$ cat src/rtl/vga_frame_receiver.sv
// VGA link receiver: samples sync/RGB, recovers pixel coordinates, verifies frame timing
// and reports the per-frame bounding box of pixels matching the target colour.
module vga_frame_receiver #(
  parameter int          H_SYNC  = 96,
  parameter int          H_BP    = 48,
  parameter int          H_ACT   = 640,
  parameter int          H_FP    = 16,
  parameter int          V_SYNC  = 2,
  parameter int          V_BP    = 33,
  parameter int          V_ACT   = 480,
  parameter int          V_FP    = 10,
  parameter logic [11:0] TGT_RGB = 12'hFF0
) (
  input  logic       clk,
  input  logic       reset,
  input  logic       hsync,
  input  logic       vsync,
  input  logic [3:0] red,
  input  logic [3:0] green,
  input  logic [3:0] blue,
  output logic       locked,
  output logic       pixel_valid,
  output logic [9:0] pixel_x,
  output logic [9:0] pixel_y,
  output logic       frame_done,
  output logic       obj_found,
  output logic [9:0] obj_x_min,
  output logic [9:0] obj_x_max,
  output logic [9:0] obj_y_min,
  output logic [9:0] obj_y_max,
  output logic [7:0] err_count
);

  localparam int H_TOTAL = H_SYNC + H_BP + H_ACT + H_FP;
  localparam int V_TOTAL = V_SYNC + V_BP + V_ACT + V_FP;
  localparam logic [9:0] L_H_LAST  = 10'(H_TOTAL - 1);
  localparam logic [9:0] L_H_SYNC  = 10'(H_SYNC);
  localparam logic [9:0] L_H_START = 10'(H_SYNC + H_BP);
  localparam logic [9:0] L_H_END   = 10'(H_TOTAL - H_FP);
  localparam logic [9:0] L_V_LAST  = 10'(V_TOTAL - 1);
  localparam logic [9:0] L_V_SYNC  = 10'(V_SYNC);
  localparam logic [9:0] L_V_START = 10'(V_SYNC + V_BP);
  localparam logic [9:0] L_V_END   = 10'(V_TOTAL - V_FP);
  localparam logic [9:0] L_CNT_MAX = 10'd1023;
  localparam logic [9:0] L_CNT_PRE = 10'd1022;

  typedef enum logic [1:0] {
    ST_HUNT    = 2'd0,
    ST_ACQUIRE = 2'd1,
    ST_LOCKED  = 2'd2
  } state_t;

  state_t      r_state, w_state_nxt;
  logic        r_hs1, r_vs1, r_hs2, r_vs2;
  logic [11:0] r_rgb1;
  logic [9:0]  r_h_cnt, r_v_cnt, w_h_nxt, w_v_nxt;
  logic        r_skip_h, r_skip_v, r_acq_err;
  logic        r_hit;
  logic [9:0]  r_bx_min, r_bx_max, r_by_min, r_by_max;

  logic       w_hs_fall, w_hs_rise, w_vs_fall, w_vs_rise;
  logic       w_active, w_tgt, w_err, w_lk, w_enter_acq;
  logic [9:0] w_x, w_y;

  assign w_hs_fall = r_hs2 & ~r_hs1;
  assign w_hs_rise = ~r_hs2 & r_hs1;
  assign w_vs_fall = r_vs2 & ~r_vs1;
  assign w_vs_rise = ~r_vs2 & r_vs1;
  assign w_lk      = (r_state == ST_LOCKED);
  assign w_tgt     = (r_rgb1 == TGT_RGB);

  // Counter values belonging to the sample now held in stage 1
  always_comb begin
    w_h_nxt = r_h_cnt;
    w_v_nxt = r_v_cnt;
    if (w_hs_fall) begin
      w_h_nxt = 10'd0;
    end else if (r_h_cnt != L_CNT_MAX) begin
      w_h_nxt = r_h_cnt + 10'd1;
    end else begin
      w_h_nxt = r_h_cnt;
    end
    if (w_vs_fall) begin
      w_v_nxt = 10'd0;
    end else if (w_hs_fall && (r_v_cnt != L_CNT_MAX)) begin
      w_v_nxt = r_v_cnt + 10'd1;
    end else begin
      w_v_nxt = r_v_cnt;
    end
  end

  assign w_active = (w_h_nxt >= L_H_START) && (w_h_nxt < L_H_END) &&
                    (w_v_nxt >= L_V_START) && (w_v_nxt < L_V_END);
  assign w_x      = w_h_nxt - L_H_START;
  assign w_y      = w_v_nxt - L_V_START;

  // Falls are checked against the count of the preceding sample, rises against the new one
  assign w_err = (w_hs_fall && !r_skip_h && (r_h_cnt != L_H_LAST)) ||
                 (w_hs_rise && (w_h_nxt != L_H_SYNC)) ||
                 (w_vs_fall && !r_skip_v && (r_v_cnt != L_V_LAST)) ||
                 (w_vs_rise && (w_v_nxt != L_V_SYNC)) ||
                 (!w_hs_fall && (r_h_cnt == L_CNT_PRE));

  assign w_enter_acq = w_vs_fall && ((r_state == ST_HUNT) ||
                       ((r_state == ST_ACQUIRE) && (r_acq_err || w_err)));

  // Lock state machine next-state
  always_comb begin
    w_state_nxt = r_state;
    case (r_state)
      ST_HUNT: begin
        if (w_vs_fall) w_state_nxt = ST_ACQUIRE;
        else           w_state_nxt = ST_HUNT;
      end
      ST_ACQUIRE: begin
        if (w_vs_fall && !w_err && !r_acq_err) w_state_nxt = ST_LOCKED;
        else                                   w_state_nxt = ST_ACQUIRE;
      end
      ST_LOCKED: begin
        if (w_err) w_state_nxt = ST_HUNT;
        else       w_state_nxt = ST_LOCKED;
      end
      default: w_state_nxt = ST_HUNT;
    endcase
  end

  // Input stage, counters, state and acquisition bookkeeping
  always_ff @(posedge clk or negedge reset) begin
    if (!reset) begin
      r_hs1 <= 1'b1;  r_vs1 <= 1'b1;  r_hs2 <= 1'b1;  r_vs2 <= 1'b1;
      r_rgb1 <= 12'h000;
      r_h_cnt <= 10'd0;  r_v_cnt <= 10'd0;
      r_state <= ST_HUNT;
      r_skip_h <= 1'b0;  r_skip_v <= 1'b0;  r_acq_err <= 1'b0;
    end else begin
      r_hs1  <= hsync;  r_vs1 <= vsync;  r_rgb1 <= {red, green, blue};
      r_hs2  <= r_hs1;  r_vs2 <= r_vs1;
      r_h_cnt <= w_h_nxt;
      r_v_cnt <= w_v_nxt;
      r_state <= w_state_nxt;
      if (w_enter_acq) begin
        r_skip_h <= 1'b1;
        r_skip_v <= 1'b1;
      end else begin
        if (w_hs_fall) r_skip_h <= 1'b0;
        if (w_vs_fall) r_skip_v <= 1'b0;
      end
      if ((r_state == ST_ACQUIRE) && !w_vs_fall) r_acq_err <= r_acq_err | w_err;
      else                                       r_acq_err <= 1'b0;
    end
  end

  // Registered outputs and running bounding box
  always_ff @(posedge clk or negedge reset) begin
    if (!reset) begin
      locked <= 1'b0;  pixel_valid <= 1'b0;  pixel_x <= 10'd0;  pixel_y <= 10'd0;
      frame_done <= 1'b0;  obj_found <= 1'b0;  err_count <= 8'd0;
      obj_x_min <= 10'd0;  obj_x_max <= 10'd0;  obj_y_min <= 10'd0;  obj_y_max <= 10'd0;
      r_hit <= 1'b0;
      r_bx_min <= 10'd0;  r_bx_max <= 10'd0;  r_by_min <= 10'd0;  r_by_max <= 10'd0;
    end else begin
      locked      <= (w_state_nxt == ST_LOCKED);
      pixel_valid <= w_active && w_lk;
      pixel_x     <= w_active ? w_x : 10'd0;
      pixel_y     <= w_active ? w_y : 10'd0;
      frame_done  <= w_lk && w_vs_fall && !w_err;
      if (w_lk && w_err && (err_count != 8'd255)) err_count <= err_count + 8'd1;
      if (w_lk && w_vs_fall && !w_err) begin
        obj_found <= r_hit;
        if (r_hit) begin
          obj_x_min <= r_bx_min;  obj_x_max <= r_bx_max;
          obj_y_min <= r_by_min;  obj_y_max <= r_by_max;
        end
        r_hit <= 1'b0;
        r_bx_min <= 10'd0;  r_bx_max <= 10'd0;  r_by_min <= 10'd0;  r_by_max <= 10'd0;
      end else if (w_lk && !w_err) begin
        if (w_active && w_tgt) begin
          r_hit    <= 1'b1;
          r_bx_min <= (!r_hit || (w_x < r_bx_min)) ? w_x : r_bx_min;
          r_bx_max <= (!r_hit || (w_x > r_bx_max)) ? w_x : r_bx_max;
          r_by_min <= (!r_hit || (w_y < r_by_min)) ? w_y : r_by_min;
          r_by_max <= (!r_hit || (w_y > r_by_max)) ? w_y : r_by_max;
        end
      end else begin
        r_hit <= 1'b0;
        r_bx_min <= 10'd0;  r_bx_max <= 10'd0;  r_by_min <= 10'd0;  r_by_max <= 10'd0;
      end
    end
  end

endmodule

$ cat config.mk
export PLATFORM = ihp-sg13g2
export DESIGN_NAME = vga_frame_receiver
export DESIGN_NICKNAME = d
export VERILOG_FILES = /design/src/rtl/vga_frame_receiver.sv
export SDC_FILE = /design/constraint.sdc
export NUM_CORES = 1
export LEC_CHECK = 0
export ABC_AREA = 0
export BUFFER_PORTS_ARGS = -buffer_cell sg13g2_buf_2
export CORE_MARGIN = 22
export CORE_UTILIZATION = 40
export DETAILED_ROUTE_END_ITERATION = 8
export PLACE_DENSITY = 0.62
export SLEW_MARGIN = 25
export SYNTH_ARGS = -nofsm -noshare
export SYNTH_HDL_FRONTEND = slang
export SYNTH_SLANG_ARGS = --single-unit
export TNS_END_PERCENT = 50
$ cat constraint.sdc
create_clock -name clk -period 3.05 [get_ports clk]
set_input_delay 0.61 -clock clk [delete_from_list [all_inputs] [get_ports clk]]
set_output_delay 0.61 -clock clk [all_outputs]
set_load 0.01 [all_outputs]
### Word level (Yosys, flattened, before mapping)

Cells that the tools add are included.

| cells by class | value |
|---|---|
| reduce and logical (&&, ||, !) cells | 48 |
| eq/ne operators | 17 |
| add/subtract/negate cells | 5 |
| multiplexer cells | 34 |
| bitwise logic cells | 9 |
| $lt $le $gt $ge | 8 |

Operator list:

| cell | number |
|---|---|
| two-way mux 10 bit | 22 |
| inequality test 10 bit (second input constant) | 4 |
| logical AND 1 bit | 23 |
| adder 10 x 1 -> 10 bit (second input constant) | 2 |
| > comparator 10 bit | 2 |
| less-than comparator 10 bit | 2 |
| less-than comparator 10 bit (second input constant) | 2 |
| inequality test 3 x 2 -> 1 bit (second input constant) | 5 |
| == test 12 bit (second input constant) | 1 |
| == test 10 bit (second input constant) | 1 |
| greater-or-equal comparator 10 x 6 -> 1 bit (second input constant) | 1 |
| greater-or-equal comparator 10 x 8 -> 1 bit (second input constant) | 1 |
| logical OR 1 bit | 10 |
| inequality test 10 x 2 -> 1 bit (second input constant) | 1 |
| inequality test 10 x 7 -> 1 bit (second input constant) | 1 |
| AND reduction 2 bit | 5 |
| subtractor 10 x 6 -> 10 bit (second input constant) | 1 |
| subtractor 10 x 8 -> 10 bit (second input constant) | 1 |
| two-way mux 1 bit | 9 |
| adder 8 x 1 -> 8 bit (second input constant) | 1 |
| inequality test 8 bit (second input constant) | 1 |
| zero test 1 bit | 7 |
| case mux 2 bit (3 select lines) | 1 |
| AND 1 bit | 4 |
| other kinds (7) | 13 |

| word-level totals | value |
|---|---|
| input bits | 16 |
| bits in registers | 154 |
| output and inout port bits | 72 |

### Logic depth before layout (Yosys ltp)

Gate-level depths: netlist of the first run.

| logic depth | value |
|---|---|
| depth in word-level cells | 15 |
| mapped depth | 18 |
| mapped depth without buffers | 13 |

### Least setup slack after synthesis of the first run

No wires, ideal clock.

| timing path | value |
|---|---|
| kind | flip-flop to flip-flop |
| start | register r_h_cnt[1] |
| end | register r_bx_min[6] |
| buffers on the path | 6 |
| data required time | 2,920 ps |
| arrival time | 2,053 ps |
| stages on the path, launching flop included | 18 |
| period minus slack after synthesis | 2,183 ps |
| setup time | 130 ps |
| path slack | 867 ps |
| cells stage by stage | dfrbpq_1 -> buf_16 -> nand3_1 -> buf_4 -> or4_2 -> nand3_1 -> a21o_1 -> buf_2 -> mux2_1 -> buf_4 -> o21ai_1 -> nand2_1 -> a221oi_1 -> and4_1 -> buf_4 -> or2_1 -> buf_4 -> o21ai_1 |

| on the way | value |
|---|---|
| cells in the longest elaborated chain, start to end | 13 |
| elaborated cells between the ends (all ways) | 33 |

RTL lines:

| what | RTL line | source |
|---|---|---|
| start, declared | 56 | `logic [9:0] r_h_cnt, r_v_cnt, w_h_nxt, w_v_nxt;` |
| start signal, assigned | 138 | `r_h_cnt <= w_h_nxt;` |
| branches (longest 13 deep; another with adder 10 x 1 -> 10 bit) | - |  |
| end signal, assigned | 179 | `r_bx_min <= (!r_hit \|\| (w_x < r_bx_min)) ? w_x : r_bx_min;` |
| end, declared | 59 | `logic [9:0] r_bx_min, r_bx_max, r_by_min, r_by_max;` |

Parallel ways; which one is timed is not known. The select of a mux whose other input is x is not followed.
A chain may end at the register's enable or synchronous reset.

### Worst setup path after layout of the first run

| timing path | value |
|---|---|
| start | register r_h_cnt[1] |
| end | register r_by_max[4] |

| on the way | value |
|---|---|
| cells in the longest elaborated chain, start to end | 13 |
| elaborated cells between the ends (all ways) | 28 |

RTL lines:

| what | RTL line | source |
|---|---|---|
| branches (longest 13 deep; another with adder 10 x 1 -> 10 bit) | - |  |
| end signal, assigned | 182 | `r_by_max <= (!r_hit \|\| (w_y > r_by_max)) ? w_y : r_by_max;` |
| end, declared | 59 |  |

Parallel ways; which one is timed is not known.

==> metrics.csv, run 1 <==
stage;metric;value;unit
outcome;outcome;finished, violations left;
outcome;violations;fanout limit;
synthesis;synth_cell_type_count;42;
setup_path;rrSetupSlack;0.33;ns
floorplanning;rows;49;
synthesis;syn_nets;821;
cts;cts_inserted_buffers;49;
floorplanning;start_util;40.77;%
routing;wirelength;28.15;mm
sta;rsz0062_at_grt;false;
floorplanning;tap-cell-count;0;
floorplanning;dieArea;54050;µm²
layout;final_cell_mix;152 x dfrbpq_1, 101 x o21ai_1, 87 x buf_2, 78 x nor2_1, 75 x buf_1;
routing;drt_iter0_drc;341;
layout;finalCoreUtilization;46.73;%
sta;setup_viol;0;
synthesis;syn_area_per_cell;17.65;µm²
placement;port_buffers;86;
synthesis;synth.mux.area_fraction;4.469;%
sta;fin_crit_sh;89.34;%
global_route;grt_first_pass_wirelength;44.14;mm
synthesis;synth_xor_area_share;2.043;%
global_route;grt_pass1_vias;6438;
cts;cts.reportedPaths.clkPinSlew;0.03;ns
synthesis;yosys.area_share.simple;20.38;%
synthesis;netlist_instances;805;
global_route;grt_max_degree;17;
sta;drv_slew;0;
floorplanning;die_w;232.5;µm
placement;dp_cells;909;
cts;hold_buffers;0;
sta;worst_slew_pin_slew;0.3899;ns
sta;drv_fanout;1;
cts;clk_latency;0.37;ns
layout;final_nets;980;
setup_path;slowest_delay;0.26;ns
cts;cts-root-buf;buf_8;
synthesis;ys_warn_count;1;
placement;routabilityCongestion;0.5228;
global_route;overflow;0;
layout;area_growth;14.61;%
routing;first_pass_iters;4;
pwr;p_leak;1258;nW
global_route;antenna_found_initial;0;
pwr;irDropWorstVdd;6.982;mV
layout;stdcell_count;970;
routing;num_vias;6383;
synthesis;ys.flop_type;dfrbpq_1;
routing;via_per_inst;6.580;
cts;clock-sinks;152;
setup_path;cp.arrival;2.97;ns
synthesis;synth_seq_cells;152;
sta;hold_viol;0;
global_route;track_usage;6.999;%
placement;hpwl;21.81;mm
sta;setup_tns;0;ns
layout;num_antenna_cells;0;
setup_path;startpoint_type;flip-flop;
floorplanning;core;34850;µm²
sta;period_minus_slack;2.725;ns
pwr;power_density;326.7;nW/µm²
synthesis;yosysSeqAreaShare;52.40;%
layout;final_common_cell;dfrbpq_1;
sta;fmax;0.3670;GHz
sta;relSlewSlack;84.45;%
sta;skew;0.01195;ns
layout;fillCellCount;2027;
setup_path;worstSetupPathType;flip-flop to flip-flop;
cts;clockBufferDepth;3;
setup_path;worst_setup_path_end_kind;flip-flop;
setup_path;slowest_stage;dfrbpq_1;
hold_path;hold_path_class;flip-flop to flip-flop;
floorplanning;die_h;232.5;µm
cts;htreeDepth;5;
floorplanning;io_pins;88;
routing;ant_nets;0;
setup_path;crit_chain;nand3_1, buf_1, o21ai_1, nand3_1, a21o_1, and2_1, a221oi_1, nand4_1, buf_1, or2_1, buf_1, nor4_1, a22oi_1, nand2_1;
setup_path;cpMostUsedCell;buf_1;
synthesis;synth_comb_area_leader;simple AND/OR/NAND/NOR gates;
job;max_cap_violations;0;
setup_path;crit_fanout;8;
setup_path;cp_data_required_time;3.30;ns
synthesis;synth_compound_area_share;13.03;%
routing;route.detailed.drc;0;
routing;routedWlPerCell;29.02;µm
cts;cts_tree;built;
layout;final_layout_size_suffix_gt1_share;16.60;%
synthesis;syn_area;14210;µm²
-- kinds of logic after synthesis --
logic type | Yosys count
buf+inv | 99
mux | 35
compound gates | 182
simple gates | 316
xor+xnor | 20
other cells | 1
flops | 152
-- synth_stat cells, types with 11 or more instances --
cell / n / area share [%]
dfrbpq_1: 152 / 52
o21ai_1: 101 / 6.4
nor2_1: 78 / 4.0
nand2_1: 59 / 3.0
inv_1: 41 / 1.6
nand3_1: 36 / 2.3
mux2_1: 35 / 4.5
a21oi_1: 31 / 2.0
buf_4: 22 / 2.2
a221oi_1: 20 / 2.0
nand4_1: 18 / 1.4
xnor2_1: 17 / 1.7
a21o_1: 15 / 1.3
nor2b_1: 15 / 0.96
nor4_1: 15 / 1.1
nor3_1: 13 / 0.83
a22oi_1: 12 / 0.92
nand3b_1: 12 / 1.1
or2_1: 12 / 0.77
buf_1: 11 / 0.56
buf_2: 11 / 0.70
buf_8: 11 / 1.8
-- worst max-delay path: cells and delay by family, from the launching register on --
family	cells	cell delay (ns)
AO/OA/AOI/OAI	4	0.70
buffers and inverters	3	0.54
flip-flops	1	0.26
AND/OR/NAND/NOR	7	1.09
-- stage by stage --
| step | hold slack, ns | setup slack, ns | total power [W] | instance area (µm²) |
|---|---|---|---|---|
| floorplan | 0.2270 | 0.8669 | 0.003045 | 14210 |
| global placement | 0.2402 | 0.3644 | 0.003094 | 14690 |
| detailed placement | 0.2429 | 0.3035 | 0.003098 | 14690 |
| CTS | 0.2552 | 0.2452 | 0.005340 | 16240 |
| global route | 0.2626 | 0.07514 | 0.005483 | 16290 |
| finish | 0.2463 | 0.3252 | 0.005321 | 16290 |
-- flip-flops by register name, indices dropped and copies added, names as in the netlist, 8 cells and up --
signal     count
obj_y_min     10
r_by_max      10
r_by_min      10
obj_x_max     10
pixel_x       10
pixel_y        9
r_bx_max      10
r_rgb1        12
err_count      8
obj_x_min     10
obj_y_max     10
r_bx_min      10
r_v_cnt       10
r_h_cnt       10
-- area by class of cell --
type,count,area (µm²),area share [%]
flip-flops and latches,152,7446,45.72
clock buffers,49,1504,9.236
clock inverters,8,43.55,0.2674
repair buffers,165,1377,8.456
multi-input cells,553,5674,34.84
tie cells,1,7.258,0.04456
inverters,42,234.1,1.437
-- timing repair --
| item | 4_1_cts | 5_1_grt |
|---|---|---|
| endpoints found under the setup margin | 0 | 19 |
| setup buffers | 0 | 4 |
| resized for setup | 0 | 0 |
-- final timing paths --
path | startpoint | to | depth (start not counted)
setup / recovery | r_h_cnt[1]$_DFF_PN0_ | r_by_max[4]$_DFFE_PN0P_ | 14
hold / removal | r_vs1$_DFF_PN1_ | r_vs2$_DFF_PN1_ | 0
setup reg to reg | r_h_cnt[1]$_DFF_PN0_ | r_by_max[4]$_DFFE_PN0P_ | 14
hold reg to reg | r_vs1$_DFF_PN1_ | r_vs2$_DFF_PN1_ | 0
max in group asynchronous | reset | r_bx_max[2]$_DFFE_PN0P_ | 4
min in group asynchronous | reset | obj_x_min[9]$_DFFE_PN0P_ | 1
-- report_power, final --
group	switching, W	internal (W)
Sequential	0.0000438	0.00277
Clock	0.000678	0.00156
Combinational	0.000170	0.0000910
Total	0.000893	0.00443
-- layer usage --
metal / wire length, µm / track usage, % / vias to the layer above / share of wire [%]
Metal5: 0 / 0 / - / 0
Metal2: 14310 / 17.21 / 2928 / 51
Metal3: 12810 / 11.36 / 188 / 46
Metal1: - / - / 3267 / -
Metal4: 1031 / 0.04854 / 0 / 3.7
Power figures use the tool's default switching activity.
==> run 2, diff against run 1 <==
Settings changed: CORE_UTILIZATION 40 to 59, PLACE_DENSITY 0.62 to 0.85.
==> run 2 against run 1 <==
Sequential share of layout area is 0.16 points higher. Global-route usage grew 2.4 points. The flow still finishes with violations (fanout limit). Die area shrank 27%. Highest routed layer is now Metal5. Cell area is 0.35% lower. Clock power hardly changed. Largest cell class unchanged.
==> metrics.csv, run 2 (same netlist as run 1, synthesis figures left out) <==
stage;metric;value;unit;change
outcome;outcome;finished, violations left;;unchanged
outcome;violations;fanout limit;;unchanged
cts;cts_resized;0;;unchanged
layout;largest_register_ffs;12;;unchanged
pwr;power_density;328.4;nW/µm²;was 326.7 nW/µm²
setup_path;crit_fanout;8;;unchanged
placement;hpwl;20.10;mm;was 21.81 mm
cts;cts-root-buf;buf_8;;unchanged
layout;final_layout_size_suffix_gt1_share;16.48;%;was 16.60%
hold_path;hold_path_class;flip-flop to flip-flop;;unchanged
sta;period_minus_slack;2.796;ns;was 2.725 ns
layout;largest-register;r_rgb1;;unchanged
cts;cts_tree;built;;unchanged
cts;cts_inserted_buffers;49;;unchanged
job;max_cap_violations;0;;unchanged
floorplanning;core;23440;µm²;was 34850 µm²
cts;clock-sinks;152;;unchanged
cts;clockBufferDepth;3;;unchanged
routing;ant_nets;0;;unchanged
sta;setup_tns;0;ns;unchanged
cts;htreeDepth;5;;unchanged
sta;relSlewSlack;74.81;%;was 84.45%
routing;routedWlPerCell;28.63;µm;was 29.02 µm
sta;fin_crit_sh;91.67;%;was 89.34%
pwr;irDropWorstVdd;3.072;mV;was 6.982 mV
sta;skew;0.01231;ns;was 0.01195 ns
global_route;grt_first_pass_wirelength;42.84;mm;was 44.14 mm
floorplanning;die_h;199.2;µm;was 232.5 µm
floorplanning;dieArea;39680;µm²;was 54050 µm²
sta;timing.hold.ws;0.2603;ns;was 0.2463 ns
routing;first_pass_iters;4;;unchanged
global_route;track_usage;9.368;%;was 6.999%
global_route;grt_pass1_vias;6315;;was 6438
setup_path;cp_data_required_time;3.30;ns;about the same
placement;routabilityCongestion;0.5729;;was 0.5228
layout;fillCellCount;1014;;was 2027
pwr;p_leak;576.5;nW;was 1258 nW
floorplanning;io_pins;88;;unchanged
floorplanning;die_w;199.2;µm;was 232.5 µm
sta;rsz0062_at_grt;false;;unchanged
sta;setup_viol;0;;unchanged
setup_path;worst_setup_path_end_kind;flip-flop;;unchanged
global_route;grt_max_degree;17;;unchanged
global_route;overflow;0;;unchanged
layout;num_antenna_cells;0;;unchanged
sta;fin_ws;0.2540;ns;was 0.3252 ns
sta;fmax;0.3577;GHz;was 0.3670 GHz
setup_path;worstSetupPathType;flip-flop to flip-flop;;unchanged
layout;finalCoreUtilization;69.23;%;was 46.73%
routing;num_vias;6523;;was 6383
sta;worst_slew_pin_slew;0.6315;ns;was 0.3899 ns
global_route;antenna_found_initial;0;;unchanged
layout;final_cell_mix;152 x dfrbpq_1, 101 x o21ai_1, 88 x buf_2, 78 x nor2_1, 72 x buf_1;;was 152 x dfrbpq_1, 101 x o21ai_1, 87 x buf_2, 78 x nor2_1, 75 x buf_1
routing;via_per_inst;6.760;;was 6.580
cts;clk_latency;0.38;ns;was 0.37 ns
layout;final_common_cell;dfrbpq_1;;unchanged
routing;drt_iter0_drc;378;;was 341
layout;final_nets;975;;was 980
sta;drv_slew;0;;unchanged
cts;cts.reportedPaths.clkPinSlew;0.03;ns;about the same
setup_path;startpoint_type;flip-flop;;unchanged
placement;pre_cts_ws;0.2302;ns;was 0.3035 ns
layout;area_growth;14.21;%;was 14.61%
sta;drv_fanout;1;;unchanged
placement;port_buffers;86;;unchanged
floorplanning;tap-cell-count;0;;unchanged
sta;hold_viol;0;;unchanged
routing;route.detailed.drc;0;;unchanged
floorplanning;rows;40;;was 49
floorplanning;start_util;60.62;%;was 40.77%
setup_path;cp.arrival;3.04;ns;was 2.97 ns
routing;wirelength;27.63;mm;was 28.15 mm
## run 2: critical path: stages, from the launching register on
cell	delay (ns)
dfrbpq_1	0.27
nand3_1	0.19
buf_1	0.19
o21ai_1	0.12
nand3_1	0.16
a21o_1	0.22
and2_1	0.12
a221oi_1	0.23
nand4_1	0.25
buf_1	0.20
nand2_2	0.11
o21ai_1	0.25
nor2_2	0.16
mux2_1	0.20
## run 2: layer usage
| metal | global-route usage, % | up-vias | routed length (µm) | part of all wire [%] |
|---|---|---|---|---|
| Metal2 | 23.34 | 2995 | 13750 | 50 |
| Metal1 | - | 3241 | - | - |
| Metal3 | 14.82 | 281 | 12390 | 45 |
| Metal5 | 0 | - | 20 | 0.072 |
| Metal4 | 0.3052 | 6 | 1468 | 5.3 |
## run 2: final cells by class
class / instances / area (µm²) / share of cell area, %
Clock buffer: 49 / 1504 / 9.268
Clock inverter: 8 / 43.55 / 0.2683
Inverter: 42 / 234.1 / 1.442
Multi-Input combinational cell: 553 / 5674 / 34.96
Sequential cell: 152 / 7446 / 45.88
Tie cell: 1 / 7.258 / 0.04472
Timing Repair Buffer: 160 / 1321 / 8.139
## run 2: what timing repair did
item / 4_1_cts / 5_1_grt
hold buffers: 0 / 0
setup endpoints to repair: 0 / 5
setup buffers: 0 / 1
## run 2: metrics by stage
step                cell area, µm²  total power, W  cells
floorplan                    14210        0.003045    805
global placement             14670        0.003082    907
detailed placement           14670        0.003091    907
CTS                          16220        0.005336    964
global route                 16230        0.005459    965
finish                       16230        0.005330    965
## run 2: where the power goes
part	internal, W	total, W	switching (W)
logic	0.0000894	0.000260	0.000170
clock network	0.00156	0.00225	0.000687
registers	0.00277	0.00282	0.0000458
total	0.00443	0.00533	0.000904
## run 2: path summary, 6_finish.rpt
path | start | slack (ns) | end | depth (start not counted)
setup / recovery | r_h_cnt[1]$_DFF_PN0_ | 0.25 | r_by_min[5]$_DFFE_PN0P_ | 13
hold / removal | r_vs1$_DFF_PN1_ | 0.26 | r_vs2$_DFF_PN1_ | 0
setup reg to reg | r_h_cnt[1]$_DFF_PN0_ | 0.25 | r_by_min[5]$_DFFE_PN0P_ | 13
hold reg to reg | r_vs1$_DFF_PN1_ | 0.26 | r_vs2$_DFF_PN1_ | 0
max in group asynchronous | reset | 1.69 | pixel_y[6]$_DFF_PN0_ | 5
min in group asynchronous | reset | 0.46 | err_count[3]$_DFFE_PN0P_ | 1
==> run 3, diff against run 2 <==
Settings changed: CORE_UTILIZATION 59 to 60, CTS_BUF_LIST set to sg13g2_buf_4 sg13g2_buf_8, PLACE_DENSITY 0.85 to 0.87.
==> run 3 against run 2 <==
The flow still finishes with violations (fanout limit). Critical path type unchanged. Critical path depth grew 1. Register-to-register slack got worse by 0.04 ns. Fmax shrank 1.3%. Combinational power is essentially flat. Sequential share of layout area is 0.94 points higher. Cell count is 0.10% lower. Sequential power about the same.
==> metrics.csv, run 3 (same netlist as run 1, synthesis figures left out) <==
stage;metric;value;unit;change
routing;wl_metal3;12.57;mm;was 12.39 mm
floorplanning;die_w;197.9;µm;was 199.2 µm
pwr;irDropWorstVdd;3.326;mV;was 3.072 mV
sta;drv_slew;0;;unchanged
routing;via_per_inst;6.938;;was 6.760
floorplanning;dieArea;39160;µm²;was 39680 µm²
setup_path;worst_setup_path_end_kind;flip-flop;;unchanged
setup_path;startpoint_type;flip-flop;;unchanged
routing;num_vias;6688;;was 6523
setup_path;critical-path-top-delay-family;simple AND/OR/NAND/NOR gates;;unchanged
layout;area_growth;11.93;%;was 14.21%
setup_path;rrSetupSlack;0.22;ns;was 0.25 ns
outcome;violations;fanout limit;;unchanged
layout;final_layout_size_suffix_gt1_share;17.01;%;was 16.48%
floorplanning;tap-cell-count;0;;unchanged
hold_path;hp-start;r_vs1$_DFF_PN1_;;unchanged
sta;setup_tns;0;ns;unchanged
sta;skew;0.02049;ns;was 0.01231 ns
sta;relSlewSlack;75.46;%;was 74.81%
routing;wl_metal2;14.35;mm;was 13.75 mm
sta;setup_viol;0;;unchanged
routing;routed.top_layer;Metal5;;unchanged
cts;htreeDepth;5;;unchanged
cts;cts-root-buf;buf_8;;unchanged
floorplanning;die_h;197.9;µm;was 199.2 µm
floorplanning;start_util;61.19;%;was 60.62%
floorplanning;rows;40;;unchanged
cts;cts.reportedPaths.clkPinSlew;0.02;ns;was 0.03 ns
setup_path;crit_fanout;8;;unchanged
cts;clk_latency;0.32;ns;was 0.38 ns
setup_path;worstSetupPathType;flip-flop to flip-flop;;unchanged
sta;period_minus_slack;2.832;ns;was 2.796 ns
setup_path;cp_data_required_time;3.22;ns;was 3.30 ns
layout;num_antenna_cells;0;;unchanged
placement;hpwl;20.68;mm;was 20.10 mm
routing;metal4_length;1.830;mm;was 1.468 mm
sta;fin_crit_sh;92.84;%;was 91.67%
setup_path;slowest_stage;nand3_1;;was dfrbpq_1
setup_path;cp.arrival;3.00;ns;was 3.04 ns
routing;wirelength;28.76;mm;was 27.63 mm
pwr;power_density;307.4;nW/µm²;was 328.4 nW/µm²
sta;hold_viol;0;;unchanged
cts;clock-sinks;152;;unchanged
routing;drt_iter0_drc;564;;was 378
global_route;grt_first_pass_wirelength;44.69;mm;was 42.84 mm
setup_path;slowest_delay;0.31;ns;was 0.27 ns
setup_path;crit_chain;nand3_1, nor3_2, a21oi_1, o21ai_1, inv_4, nor4_2, a21o_2, nand3_1, nor2_1, nand2_1, buf_2, buf_1, nand2_1, o21ai_1;;was nand3_1, buf_1, o21ai_1, nand3_1, a21o_1, and2_1, a221oi_1, nand4_1, buf_1, nand2_2, o21ai_1, nor2_2, mux2_1
layout;final_common_cell;dfrbpq_1;;unchanged
sta;rsz0062_at_grt;false;;unchanged
setup_path;r2r_cells;14;;was 13
hold_path;holdPathEnd;r_vs2$_DFF_PN1_;;unchanged
sta;fmax;0.3532;GHz;was 0.3577 GHz
cts;hold_buffers;0;;unchanged
global_route;grt_max_degree;17;;unchanged
routing;route.detailed.drc;0;;unchanged
placement;port_buffers;86;;unchanged
floorplanning;io_pins;88;;unchanged
floorplanning;core;23220;µm²;was 23440 µm²
outcome;outcome;finished, violations left;;unchanged
layout;final_cell_mix;152 x dfrbpq_1, 101 x o21ai_1, 89 x buf_2, 78 x nor2_1, 66 x buf_1;;was 152 x dfrbpq_1, 101 x o21ai_1, 88 x buf_2, 78 x nor2_1, 72 x buf_1
cts;clockBufferDepth;3;;unchanged
global_route;antenna_found_initial;0;;unchanged
routing;first_pass_iters;4;;unchanged
hold_path;hold_path_class;flip-flop to flip-flop;;unchanged
setup_path;rr_startpoint;r_v_cnt[3]$_DFF_PN0_;;was r_h_cnt[1]$_DFF_PN0_
pwr;total_power;0.004889;W;was 0.005330 W
sta;drv_fanout;1;;unchanged
pwr;p_leak;572.9;nW;was 576.5 nW
sta;worst_slew_pin_slew;0.6153;ns;was 0.6315 ns
global_route;grt_pass1_vias;6499;;was 6315
cts;cts_tree;built;;unchanged
routing;routedWlPerCell;29.84;µm;was 28.63 µm
setup_path;critPathBufInv;3;;was 2
global_route;overflow;0;;unchanged
placement;routabilityCongestion;0.5659;;was 0.5729
job;max_cap_violations;0;;unchanged
cts;cts_inserted_buffers;49;;unchanged
layout;largest_register_ffs;12;;unchanged
hold_path;hold_depth;0;;unchanged
global_route;track_usage;9.812;%;was 9.368%
setup_path;reg2reg_to;obj_y_min[6]$_DFFE_PN0P_;;was r_by_min[5]$_DFFE_PN0P_
layout;final_nets;974;;was 975
routing;ant_nets;0;;unchanged
layout;largest-register;r_rgb1;;unchanged
run 3: where the power goes:
group          switching, W  internal, W
logic              0.000170    0.0000910
registers         0.0000460      0.00277
clock network      0.000626      0.00118
total              0.000842      0.00405
run 3: worst max-delay path by stage:
stage,from,endpoint,slack (ns),depth (start not counted)
after floorplan,r_h_cnt[1]$_DFF_PN0_,r_bx_min[6]$_DFFE_PN0P_,0.87,17
after global placement,r_v_cnt[0]$_DFF_PN0_,r_by_max[5]$_DFFE_PN0P_,0.31,12
after detailed placement,r_v_cnt[0]$_DFF_PN0_,r_by_max[7]$_DFFE_PN0P_,0.30,12
after CTS,r_hs1$_DFF_PN1_,r_by_max[7]$_DFFE_PN0P_,0.25,12
after global routing,r_h_cnt[1]$_DFF_PN0_,obj_y_min[6]$_DFFE_PN0P_,0.009,12
final,r_v_cnt[3]$_DFF_PN0_,obj_y_min[6]$_DFFE_PN0P_,0.22,14
run 3: final cells by class:
cell class | count | area (µm²)
multi-input combinational | 553 | 5674
sequential | 152 | 7446
timing repair buffer | 159 | 1344
inverter | 42 | 234.1
clock buffer | 49 | 1156
tie | 1 | 7.258
clock inverter | 8 | 43.55
fill | 1026 | 7319
run 3: what timing repair did:
action,in CTS,in global routing
setup endpoints to repair,0,10
resized for setup,0,0
setup buffers,0,3
run 3: stage by stage:
| stage | hold slack (ns) | util, % | instance area [µm²] | instances | setup WS, ns |
|---|---|---|---|---|---|
| 6_report | 0.2757 | 68.48 | 15910 | 964 | 0.2184 |
| 5_1_grt | 0.2473 | 68.48 | 15910 | 964 | 0.008507 |
| 4_1_cts | 0.2784 | 68.30 | 15860 | 961 | 0.2514 |
| 3_5_place_dp | 0.2708 | 63.13 | 14660 | 904 | 0.2950 |
| 3_3_place_gp | 0.2662 | 63.13 | 14660 | 904 | 0.3122 |
| 2_1_floorplan | 0.2270 | - | 14210 | 805 | 0.8669 |
run 3: metal layers:
layer / up-vias / track usage (%)
Metal4: 2 / 0.3980
Metal5: - / 0
Metal1: 3242 / -
Metal2: 3122 / 25.09
Metal3: 322 / 14.96
run 3: worst register-to-register path, delay by kind of cell (launching register included):
| family | cells | stage delay, ns |
|---|---|---|
| compound gates | 4 | 0.50 |
| buf+inv | 3 | 0.46 |
| flops | 1 | 0.25 |
| simple gates | 7 | 1.51 |
